**src/rtl/instruction_fetch.sv**
```systemverilog
// Fetch stage: owns the PC, drives the ROM address and fills the IF/ID register.
// Define FETCH_BTFN_PREDICT_EN to predict backward conditional branches as taken.
module instruction_fetch #(
    parameter logic [31:0] RESET_PC = 32'h0000_0000,
    parameter logic [31:0] NOP_INST = 32'h0000_0013
) (
    input  logic        clk,
    input  logic        rst,
    input  logic        stall,
    input  logic        redirect,
    input  logic [31:0] redirect_pc,
    output logic [31:0] rom_addr,
    input  logic [31:0] rom_data,
    output logic [31:0] if_pc,
    output logic [31:0] if_inst,
    output logic        if_valid,
    output logic        if_pred_taken
);

    logic [31:0] pc;
    logic [31:0] next_pc;
    logic        pred;
    logic        if_valid_q;
    logic        flush_q;

`ifdef FETCH_BTFN_PREDICT_EN
    logic        is_branch;
    logic [31:0] b_imm;

    always_comb begin
        is_branch = (rom_data[6:0] == 7'b1100011);
        b_imm     = {{19{rom_data[31]}}, rom_data[31], rom_data[7], rom_data[30:25],
                     rom_data[11:8], 1'b0};
        // Backward (negative offset) branches are assumed to be loop back-edges.
        pred      = is_branch && b_imm[12];
        next_pc   = pred ? (pc + b_imm) : (pc + 32'd4);
    end
`else
    always_comb begin
        pred    = 1'b0;
        next_pc = pc + 32'd4;
    end
`endif

    always_ff @(posedge clk) begin
        if (rst) begin
            pc            <= RESET_PC;
            if_pc         <= 32'h0000_0000;
            if_inst       <= NOP_INST;
            if_valid_q    <= 1'b0;
            if_pred_taken <= 1'b0;
            flush_q       <= 1'b0;
        end else if (redirect) begin
            // The word fetched this cycle is on the wrong path: replace it with a bubble.
            pc            <= {redirect_pc[31:2], 2'b00};
            if_pc         <= pc;
            if_inst       <= NOP_INST;
            if_valid_q    <= 1'b0;
            if_pred_taken <= 1'b0;
            flush_q       <= 1'b1;
        end else if (!stall) begin
            pc            <= next_pc;
            if_pc         <= pc;
            if_inst       <= rom_data;
            if_valid_q    <= 1'b1;
            if_pred_taken <= pred;
            flush_q       <= 1'b0;
        end
    end

    assign rom_addr = pc;
    assign if_valid = if_valid_q & ~flush_q;

endmodule

```
**config.mk**
```make
export PLATFORM = asap7
export DESIGN_NAME = instruction_fetch
export DESIGN_NICKNAME = d
export VERILOG_FILES = /design/src/rtl/instruction_fetch.sv
export SDC_FILE = /design/constraint.sdc
export NUM_CORES = 1
export LEC_CHECK = 0
export ABC_AREA = 1
export BUFFER_PORTS_ARGS = -buffer_cell BUFx3_ASAP7_75t_R
export CAP_MARGIN = 20
export CORE_ASPECT_RATIO = 1.5
export CORE_MARGIN = 0.75
export CORE_UTILIZATION = 57
export CORNER = BC
export DETAILED_ROUTE_END_ITERATION = 10
export PLACE_DENSITY = 0.88
export SETUP_SLACK_MARGIN = 10.0
export SKIP_LAST_GASP = 1
export SLEW_MARGIN = 40
export SYNTH_ARGS = -nofsm -noshare
export SYNTH_HDL_FRONTEND = slang
export SYNTH_SLANG_ARGS = --single-unit
```
**constraint.sdc**
```tcl
# times in ps, capacitances in fF
create_clock -name clk -period 286 [get_ports clk]
set_clock_uncertainty 15 [all_clocks]
set_input_delay 0 -clock clk [delete_from_list [all_inputs] [get_ports clk]]
set_output_delay 0 -clock clk [all_outputs]
set_load 2 [all_outputs]
```
* Word-level counts from Yosys, hierarchy flattened
Index checks and enable logic that the tools add are counted.
W data, S select, Z words.
** Cells by class
- $add $sub $neg :: 1
- Multipliers :: 0
- Div/mod/pow operators :: 0
- Order comparisons :: 0
- Equality and inequality tests :: 1
- Shifts and indexed selects :: 0
- Muxes and demuxes :: 6
- Bitwise gates (word level) :: 2
- Reduce and logical (&&, ||, !) cells :: 1
** Operators with widths (number)
- $mux W32 :: 4
- $add A32 B3 Y32 const B :: 1
- $mux W1 :: 2
- $ne A2 B1 Y1 const B :: 1
- $reduce_or A2 Y1 :: 1
- $and A1 B1 Y1 :: 1
- $not A1 Y1 :: 1
** Word-level totals
- Register bits :: 98
- Bits in latches :: 0
- Memory bits (writable) :: 0
- Memory bits (read-only) :: 0
- Bits of input ports :: 68
- Output and inout bits :: 98
- Logic and storage cells :: 17
- Memories kept :: 0

* Depth between registers and ports, before layout
Gate-level depths: netlist of the first run.
- Word-level depth :: 3
- Mapped depth :: 9
- Depth with buffers taken out :: 8

* Worst setup path before layout of the first run
No wires, ideal clock.
- Kind :: register -> register
- Start :: register pc[2], in the netlist rom_addr[2]
- End :: register pc[27], in the netlist rom_addr[27]
- Library setup time :: 13.9 ps
- Data arrival time :: 169.0 ps
- Data required time :: 257.1 ps
- Slack :: 88.2 ps
- Cell stages (with the launch flop) :: 9
- Buffers on the path :: 0
- Clock period less this slack :: 197.8 ps
- Cells stage by stage :: DFFHQNx1 NOR2x2 NAND2x2 NOR2x2 NAND2x1 INVx2 NAND2x1 NAND3x1 AOI21x1
** Between the ends
- Cells in the longest elaborated chain, start to end :: 3
** RTL lines
- from (decl) :: RTL line 20 : logic [31:0] pc;
- from (signal assigned) :: RTL line 55 : pc <= {redirect_pc[31:2], 2'b00};
- from (signal assigned) :: RTL line 62 : pc <= next_pc;
- $add A32 B3 Y32 :: RTL line 41 : next_pc = pc + 32'd4;
- $mux W32 :: RTL line 61 : end else if (!stall) begin
- $mux W32 :: RTL line 53 : end else if (redirect) begin
No other way between the ends. The select of a mux whose other input is x is not followed.
A chain may end at the register's enable or synchronous reset.

* Final worst setup path of the first run
- Start :: register pc[5], in the netlist rom_addr[5]
- End :: register pc[30], in the netlist rom_addr[30]
Same word-level chain as after synthesis.

==> results of run 1 <==
==> per-stage QoR <==
stage / utilization [%] / power (mW) / hold WS (ps) / cells / setup WS (ps)
global route: 88.9 / 1.30 / 2.79 / 1127 / 34.9
floorplan: - / 0.720 / -12.0 / 600 / 88.2
finish: 88.9 / 1.28 / 4.35 / 1127 / 37.7
detailed placement: 70.3 / 0.798 / -1.12 / 827 / 63.7
global placement: 70.3 / 0.795 / -1.14 / 827 / 66.5
CTS: 82.4 / 1.22 / -42.7 / 1015 / 57.0
==> placed cells by master, fill, tap and decap left out <==
cell type    n
AND2x2      11
NOR3x1       2
NAND3x1     14
AND3x1       2
XOR2x2       1
INVx1      106
NAND2x2      4
INVx3        2
AO21x1      15
BUFx6f       1
NOR2x1      49
BUFx2      284
AOI21x1     26
NAND2x1     55
OA211x2      3
BUFx4        9
TIELOx1      5
BUFx24       2
AO31x2       1
BUFx12       1
INVx6        1
INVx5        1
BUFx3      164
DFFHQNx1    94
INVx2        3
AO21x2       1
AOI22x1     20
NOR2x2       5
OA21x2     129
AO22x1       2
OAI21x1     14
==> final timing paths <==
path | cells past startpoint | slack, ps | startpoint | to
worst max-delay path | 10 | 38 | rom_addr[5] | rom_addr[30]
worst min-delay path | 6 | 4 | redirect | rom_addr[2]
worst max register to register | 10 | 38 | rom_addr[5] | rom_addr[30]
worst min register to register | 2 | 32 | if_pc[26] | if_pc[26]
==> routing by layer <==
metal,vias to the layer above,track usage [%],wire length (um)
M7,-,0,0
M6,0,0,0
M5,0,3.99,110
M4,142,6.07,292
M3,694,34.6,1350
M2,3822,26.4,687
M1,2745,-,-
==> registers in the layout (all words and copies together), names as in the netlist <==
register / count
if_inst: 32
if_pc: 30
rom_addr: 30
flush_q: 1
if_valid_q: 1
==> cells by family after synthesis <==
logic type                Yosys count
and+or+nand+nor                   142
buffers and inverters             147
DFF                                94
AOI/OAI and AO/OA                 211
xor gates and xnor gates            1
other                               1
==> layout make-up <==
class,instances,area share (%)
Multi-Input combinational cell,354,33.8
Clock buffer,12,1.84
Clock inverter,4,0.331
Timing Repair Buffer,449,31.9
Inverter,109,4.37
Tie cell,5,0.198
Sequential cell,94,24.9
Tap cell,100,2.65
==> worst min-delay path, stage by stage <==
cell     delay, ps
BUFx2           11
BUFx3           24
NAND2x1         15
BUFx2           13
AOI21x1          7
BUFx2           14
==> power groups by stage <==
stage / sequential (mW) / clock, mW / combinational, mW
6_report: 0.547 / 0.397 / 0.335
5_1_grt: 0.548 / 0.405 / 0.344
4_1_cts: 0.545 / 0.390 / 0.286
3_5_place_dp: 0.564 / 0 / 0.234
3_3_place_gp: 0.564 / 0 / 0.231
2_1_floorplan: 0.561 / 0 / 0.158
==> repair_timing <==
item / in CTS / in global routing
hold endpoints to repair: 63 / 48
hold buffers: 172 / 112
setup endpoints to repair: 0 / 0
==> results_dict.tcl, run 1 <==
set metrics [dict create \
    synth_area_per_cell_um2 0.121 \
    yosys_warnings 1 \
    synthTopCellsByArea "DFFHQNx1 (38%), OA21x2 (18%), NAND2x1 (6.6%)" \
    synthCells 596 \
    postRouteAntennaNets 0 \
    rsz0062_at_grt "false" \
    syn_area_um2 72.4 \
    cp-start-kind "flip-flop" \
    slew_viol_final 0 \
    p_leak_nw 69.3 \
    die_y_um 15.3 \
    numCtsBuffers 9 \
    p_clk_share_pct 31.1 \
    drt-wirelength-per-cell_um 2.17 \
    crit_top_cell "NAND2x1" \
    core.rowCount 50 \
    p_int_mw 0.912 \
    cts_setup_buffers 0 \
    cts_sinks 94 \
    firstDrtPassIters 4 \
    switching_power_mw 0.368 \
    antenna_cells 0 \
    fillerInstances 369 \
    synth_flop_cell "DFFHQNx1" \
    p_comb_share_pct 26.2 \
    synth_comb_area_leader "compound AO/OA/AOI/OAI gates" \
    die_w_um 10.7 \
    drcViolationCount 0 \
    synth_most_common_cell "OA21x2" \
    clk_path_buf_depth 2 \
    slowest_stage "DFFHQNx1" \
    place.gp.congestion 0.590 \
    cts_resized 0 \
    htreeDepth 3 \
    multiInputGateArea_um2 37.3 \
    fin_crit_sh_pct 86.8 \
    postPlaceCellArea_um2 87.1 \
    fp.dieArea_um2 164 \
    layout-drive-gt1-share_pct 60.7 \
    p_per_area_mw_per_mm2 11600 \
    worstMarginPinSlew_ps 142 \
    synth_seq_area_share_pct 37.9 \
    path_cells "NOR2x1 -> NAND2x2 -> NOR2x2 -> AND2x2 -> NAND2x1 -> NAND2x1 -> NAND2x1 -> AOI21x1 -> BUFx2 -> BUFx2" \
    clockRootBuffer "BUFx4" \
    synth.largest_area_cell "DFFHQNx1" \
    cp_num_buf_inv 2 \
    grt_pass1_vias 6518 \
    synth-seq-cells 94 \
    drt_iter0_markers 151 \
    portBuffers 158 \
    overflow 0 \
    track_usage_pct 14.8 \
    routed_wl_um 2440 \
    vias 7403 \
    worstPathArrival_ps 284 \
    cp_max_fo 10 \
    grt_max_degree 58 \
    critical-path-top-delay-family "simple AND/OR/NAND/NOR gates" \
    hold_viol_final 0 \
    vias_per_cell 6.57 \
    pwr-share-seq_pct 42.8 \
    cts_tree "built" \
    fmax_mhz 4030 \
    synthSimpleGateAreaFrac_pct 19.4 \
    hp-class "in2reg" \
    clk_latency_ps 51 \
    synth.top_cells.by_count "OA21x2 (129), INVx1 (106), DFFHQNx1 (94), NAND2x1 (55), NOR2x1 (50)" \
    finalSetupViolCount 0 \
    critical_path_class "reg2reg" \
    postLayoutCellArea_um2 110 \
    end_kind "flip-flop" \
    synth_top_area_share_pct 37.9 \
    max_stage_delay_ps 55 \
    hpwl_um 1190 \
    grt_pass1_wl_um 3070 \
    core_area_um2 124 \
    area_delta_synth_final_pct 52.3 \
    switching_share_pct 28.7 \
    seqCellArea_um2 27.4 \
    fin_tns_setup_ps 0 \
    status "finished clean" \
    nNetsFinal 1090 \
    yosysUniqueCellTypes 25 \
    max-slew-margin-rel_pct 55.6 \
    ir_drop_uv 4890 \
    io_pins 166 \
    initial_core_util_pct 58.4 \
    yosys.area_share.adder_pct 0 \
    synth_xor_area_share_pct 0.222 \
    clkTransAtPathRegs_ps 25 \
    synth_compound_area_share_pct 31.8 \
    worstPathRequired_ps 322 \
    synthArstFlopShare_pct 0 \
    post-route-min-period_ps 248 \
    drv_cap 0 \
]
Power figures use the tool's default switching activity.
==> run 2, diff against run 1 <==
--- a/config.mk
+++ b/config.mk
@@ -5,7 +5,7 @@
 export SDC_FILE = /design/constraint.sdc
 export NUM_CORES = 1
 export LEC_CHECK = 0
-export ABC_AREA = 1
+export ABC_AREA = 0
 export BUFFER_PORTS_ARGS = -buffer_cell BUFx3_ASAP7_75t_R
 export CAP_MARGIN = 20
 export CORE_ASPECT_RATIO = 1.5
@@ -13,7 +13,8 @@
 export CORE_UTILIZATION = 57
 export CORNER = BC
 export DETAILED_ROUTE_END_ITERATION = 10
-export PLACE_DENSITY = 0.88
+export GPL_TIMING_DRIVEN = 0
+export PLACE_DENSITY = 0.89
 export SETUP_SLACK_MARGIN = 10.0
 export SKIP_LAST_GASP = 1
 export SLEW_MARGIN = 40
==> run 2 against run 1 <==
- sequential power hardly changed
- global-route usage rose by 1.1 points
- via count rose by 0.81%
- first-iteration DRC count is 22% higher
- largest cell class is now non-clock buffers
- critical path depth down 4
- critical path type unchanged
==> results_dict.tcl, run 2 <==
set metrics [dict create \
    status "finished clean" \
    fp.dieArea_um2 156 \
    fmax_mhz 3950 \
    firstDrtPassIters 4 \
    critical_path_class "reg2reg" \
    p_per_area_mw_per_mm2 12000 \
    cp_max_fo 10 \
    die_w_um 10.5 \
    cts_sinks 94 \
    final_common_cell "BUFx2" \
    clk_latency_ps 51 \
    nNetsFinal 1017 \
    synth.largest_area_cell "DFFHQNx1" \
    slew_viol_final 0 \
    vias_per_cell 7.09 \
    synth_most_common_cell "INVx1" \
    fin_crit_sh_pct 88.5 \
    synthArstFlopShare_pct 0 \
    numCtsBuffers 9 \
    grt_pass1_vias 6812 \
    yosys_warnings 1 \
    routed_wl_um 2350 \
    synth_top_area_share_pct 39.9 \
    p_leak_nw 68.0 \
    synth_seq_area_share_pct 39.9 \
    worstPathArrival_ps 281 \
    drcViolationCount 0 \
    drt_iter0_markers 184 \
    cts_tree "built" \
    worstPathRequired_ps 314 \
    fin_util_pct 88.7 \
    synth.top_cells.by_count "INVx1 (98), DFFHQNx1 (94), OA211x2 (62), OR3x1 (49), BUFx2 (44)" \
    drt-wirelength-per-cell_um 2.23 \
    hp-class "in2reg" \
    grt_pass1_wl_um 3220 \
    clkTransAtPathRegs_ps 23 \
    drv_cap 0 \
    clk_path_buf_depth 2 \
    cts_setup_buffers 0 \
    io_pins 166 \
    hpwl_um 1360 \
    synth-seq-cells 94 \
    place.gp.congestion 0.558 \
    layout-drive-gt1-share_pct 61.7 \
    fin_tns_setup_ps 0 \
    largest_reg_flops 32 \
    track_usage_pct 15.9 \
    portBuffers 156 \
    max-slew-margin-rel_pct 83.0 \
    core_area_um2 118 \
    htreeDepth 3 \
    yosysUniqueCellTypes 32 \
    synth_area_per_cell_um2 0.125 \
    post-route-min-period_ps 253 \
    clockRootBuffer "BUFx4" \
    synth_flop_cell "DFFHQNx1" \
    ir_drop_uv 4580 \
    postRouteAntennaNets 0 \
    finalSetupViolCount 0 \
    cp-start-kind "flip-flop" \
    syn_area_um2 68.6 \
    area_delta_synth_final_pct 52.4 \
    core.rowCount 49 \
    grt_max_degree 16 \
    synthTopCellsByArea "DFFHQNx1 (40%), OA211x2 (11%), INVx1 (6.2%)" \
    worstMarginPinSlew_ps 54.5 \
    wl_m3_um 1280 \
    antenna_cells 0 \
    final_cell_mix "BUFx2 (274), BUFx3 (156), INVx1 (98), DFFHQNx1 (94), OA211x2 (62)" \
    drt-m2-wl_um 650 \
    holdWs_ps 3.06 \
    end_kind "flip-flop" \
    wl_m4_um 323 \
    top_register "if_inst" \
    initial_core_util_pct 58.2 \
    finalPower_mw 1.25 \
    synthCells 548 \
    hold_viol_final 0 \
    overflow 0 \
    die_y_um 14.9 \
    vias 7463 \
    rsz0062_at_grt "false" \
]
==> run 2: repair_timing <==
item / 4_1_cts / 5_1_grt
hold endpoints to repair: 68 / 28
gates resized for setup: 0 / 0
hold buffers: 167 / 63
==> run 2: path summary, 6_finish.rpt <==
check | cells past startpoint | startpoint | slack [ps] | to
worst max-delay path | 6 | rom_addr[2] | 33 | rom_addr[21]
worst min register to register | 2 | if_valid_q | 32 | if_valid_q
worst min-delay path | 6 | redirect | 3 | rom_addr[30]
worst max register to register | 6 | rom_addr[2] | 33 | rom_addr[21]
==> run 2: power breakdown <==
group,switching (mW),internal [mW],total [mW]
clock,0.184,0.220,0.405
sequential,0.0219,0.523,0.545
combinational,0.129,0.176,0.305
total,0.335,0.919,1.25
==> run 2: per-stage QoR <==
step	instance area, um^2	std cells	worst slack (ps)
2_1_floorplan	68.8	552	67.4
3_3_place_gp	85.3	806	55.2
3_5_place_dp	85.3	806	52.2
4_1_cts	100	989	41.9
5_1_grt	105	1052	30.5
6_report	105	1052	33.0
==> run 2: layout make-up <==
class	count	area [um^2]
repair buffers	386	30.4
clock inverters	1	0.117
well taps	98	2.86
plain buffers	47	3.65
flip-flops and latches	94	27.4
clock buffers	15	2.38
fillers	393	13.3
multi-input cells	308	33.2
tie cells	5	0.219
inverters	98	4.29
==> run 2: cells by family after synthesis <==
group | Yosys count | synth area share (%)
AO/OA/AOI/OAI | 137 | 24.6
XOR/XNOR | 5 | 1.17
buffers and inverters | 145 | 11.6
flip-flops | 94 | 39.9
other | 1 | 0.0637
AND/OR/NAND/NOR | 166 | 22.7
==> run 2: per-layer routing <==
layer / track usage, % / share of wire (%) / up-vias
M3: 37.1 / 55 / 829
M4: 4.73 / 14 / 132
M2: 29.6 / 28 / 3821
M7: 0 / 0 / -
M1: - / - / 2681
M5: 4.90 / 4.0 / 0
M6: 0 / 0 / 0
==> run 2: worst max-delay path: stages (launching register included) <==
cell      delay (ps)
DFFHQNx1          54
OR4x2             43
BUFx2             31
NOR3x1            32
AND5x1            36
OA31x2            20
BUFx2             12
==> run 3, diff against run 2 <==
==> config.mk (replaced) <==
export PLATFORM = asap7
export DESIGN_NAME = instruction_fetch
export DESIGN_NICKNAME = d
export VERILOG_FILES = /design/src/rtl/instruction_fetch.sv
export SDC_FILE = /design/constraint.sdc
export NUM_CORES = 1
export LEC_CHECK = 0
export ABC_AREA = 0
export CAP_MARGIN = 20
export CORE_ASPECT_RATIO = 1.5
export CORE_MARGIN = 0.75
export CORE_UTILIZATION = 62
export CORNER = BC
export DETAILED_ROUTE_END_ITERATION = 10
export DONT_BUFFER_PORTS = 1
export PLACE_DENSITY = 0.81
export SETUP_SLACK_MARGIN = 10.0
export SKIP_LAST_GASP = 1
export SYNTH_ARGS = -nofsm -noshare
export SYNTH_HDL_FRONTEND = slang
export SYNTH_SLANG_ARGS = --single-unit
==> run 3 against run 2 <==
- the flow now finishes with violations (negative hold slack)
- final area shrank 13%
- sequential share of layout area grew 3.8 points
- worst setup slack gained 9.6 ps
- global-route usage shrank 3.2 points
- non-clock buffer count shrank 152
- sequential cell count is the same
- clock power shrank 4%
- via count shrank 15%
- die area shrank 7.1%
- first-iteration DRC count shrank 26%
- final cell count shrank 15%
==> results_dict.tcl, run 3 (synthesis gave the netlist of run 2 again) <==
set metrics [dict create \
    status "finished with violations" \
    violations "negative hold slack" \
    finalSetupViolCount 0 \
    vias 6370 \
    portBuffers 0 \
    io_pins 166 \
    overflow 0 \
    cp_max_fo 64 \
    htreeDepth 3 \
    final_cell_mix "BUFx2 (276), INVx1 (98), DFFHQNx1 (94), OA211x2 (62), OR3x1 (49)" \
    fp.dieArea_um2 145 \
    wl_m4_um 270 \
    vias_per_cell 7.11 \
    p_per_area_mw_per_mm2 12800 \
    fin_util_pct 84.3 \
    numCtsBuffers 9 \
    grt_pass1_vias 5110 \
    postRouteAntennaNets 0 \
    fmax_mhz 4110 \
    drt-wirelength-per-cell_um 2.13 \
    hold_viol_final 11 \
    ir_drop_uv 4660 \
    rsz0062_at_grt "false" \
    post-place-ws_ps 62.5 \
    clk_latency_ps 49 \
    critical_path_class "in2reg" \
    top_layer "M5" \
    place.gp.congestion 0.566 \
    die_y_um 14.4 \
    wl_m3_um 975 \
    slew_viol_final 0 \
    grt_max_degree 65 \
    initial_core_util_pct 63.4 \
    clk_path_buf_depth 2 \
    p_leak_nw 56.0 \
    setup_slack_ps 42.6 \
    final_common_cell "BUFx2" \
    routed_wl_um 1910 \
    worstMarginPinSlew_ps 172 \
    core_area_um2 108 \
    post-route-min-period_ps 243 \
    max-slew-margin-rel_pct 46.1 \
    core.rowCount 47 \
    firstDrtPassIters 4 \
    track_usage_pct 12.8 \
    holdWs_ps -3.47 \
    drv_cap 0 \
    drcViolationCount 0 \
    cp-start-kind "input pin" \
    cts_tree "built" \
    largest_reg_flops 32 \
    antenna_cells 0 \
    end_kind "flip-flop" \
    layout-drive-gt1-share_pct 54.5 \
    hp-class "in2reg" \
    drt-m2-wl_um 581 \
    hpwl_um 1020 \
    grt_pass1_wl_um 2390 \
    fin_tns_setup_ps 0 \
    drt_iter0_markers 136 \
    nNetsFinal 865 \
    worstPathRequired_ps 319 \
    clockRootBuffer "BUFx4" \
    finalPower_mw 1.17 \
    top_register "if_inst" \
    fin_crit_sh_pct 85.1 \
    area_delta_synth_final_pct 33.0 \
    cts_sinks 94 \
    clkTransAtPathRegs_ps 21 \
    die_w_um 10.1 \
    worstPathArrival_ps 276 \
]
==> run 3: per-stage QoR <==
stage               instance area [um^2]  instances
CTS                                 80.3        746
finish                              91.3        896
global placement                    68.4        605
floorplan                           68.8        552
detailed placement                  68.4        605
global route                        91.3        896
==> run 3: power by group <==
| group | internal [mW] | switching (mW) | total, mW |
|---|---|---|---|
| registers | 0.523 | 0.0217 | 0.545 |
| clock network | 0.205 | 0.183 | 0.388 |
| logic | 0.128 | 0.109 | 0.236 |
==> run 3: path summary, 6_finish.rpt <==
path / startpoint / to / slack (ps) / cells past startpoint
worst max-delay path: redirect / rom_addr[25] / 43 / 7
worst min-delay path: rom_data[6] / if_inst[6] / -3 / 5
worst max register to register: rom_addr[2] / rom_addr[21] / 45 / 6
worst min register to register: if_valid_q / if_valid_q / 32 / 2
==> run 3: layout make-up <==
class,instances,area [um^2]
clock buffer,13,2.10
clock inverter,3,0.714
fill,391,17.0
inverter,98,4.29
multi-input combinational,308,33.2
sequential,94,27.4
tap,94,2.74
tie,5,0.219
timing repair buffer,281,20.6
==> run 3: timing repair <==
item,4_1_cts,5_1_grt
hold endpoints to repair,94,61
hold buffers,125,150
setup buffers,0,0
resized for setup,0,0
==> run 3: layer usage <==
| layer | vias to the layer above | track usage, % |
|---|---|---|
| M7 | - | 0 |
| M6 | 0 | 0 |
| M5 | 0 | 4.04 |
| M4 | 112 | 4.30 |
| M3 | 597 | 27.1 |
| M2 | 3284 | 26.5 |
| M1 | 2377 | - |
==> run 3: critical path, stage by stage <==
cell,delay (ps)
BUFx2,69
NOR2x1,93
AND2x2,50
OAI21x1,11
OAI22x1,10
BUFx2,16
BUFx2,13
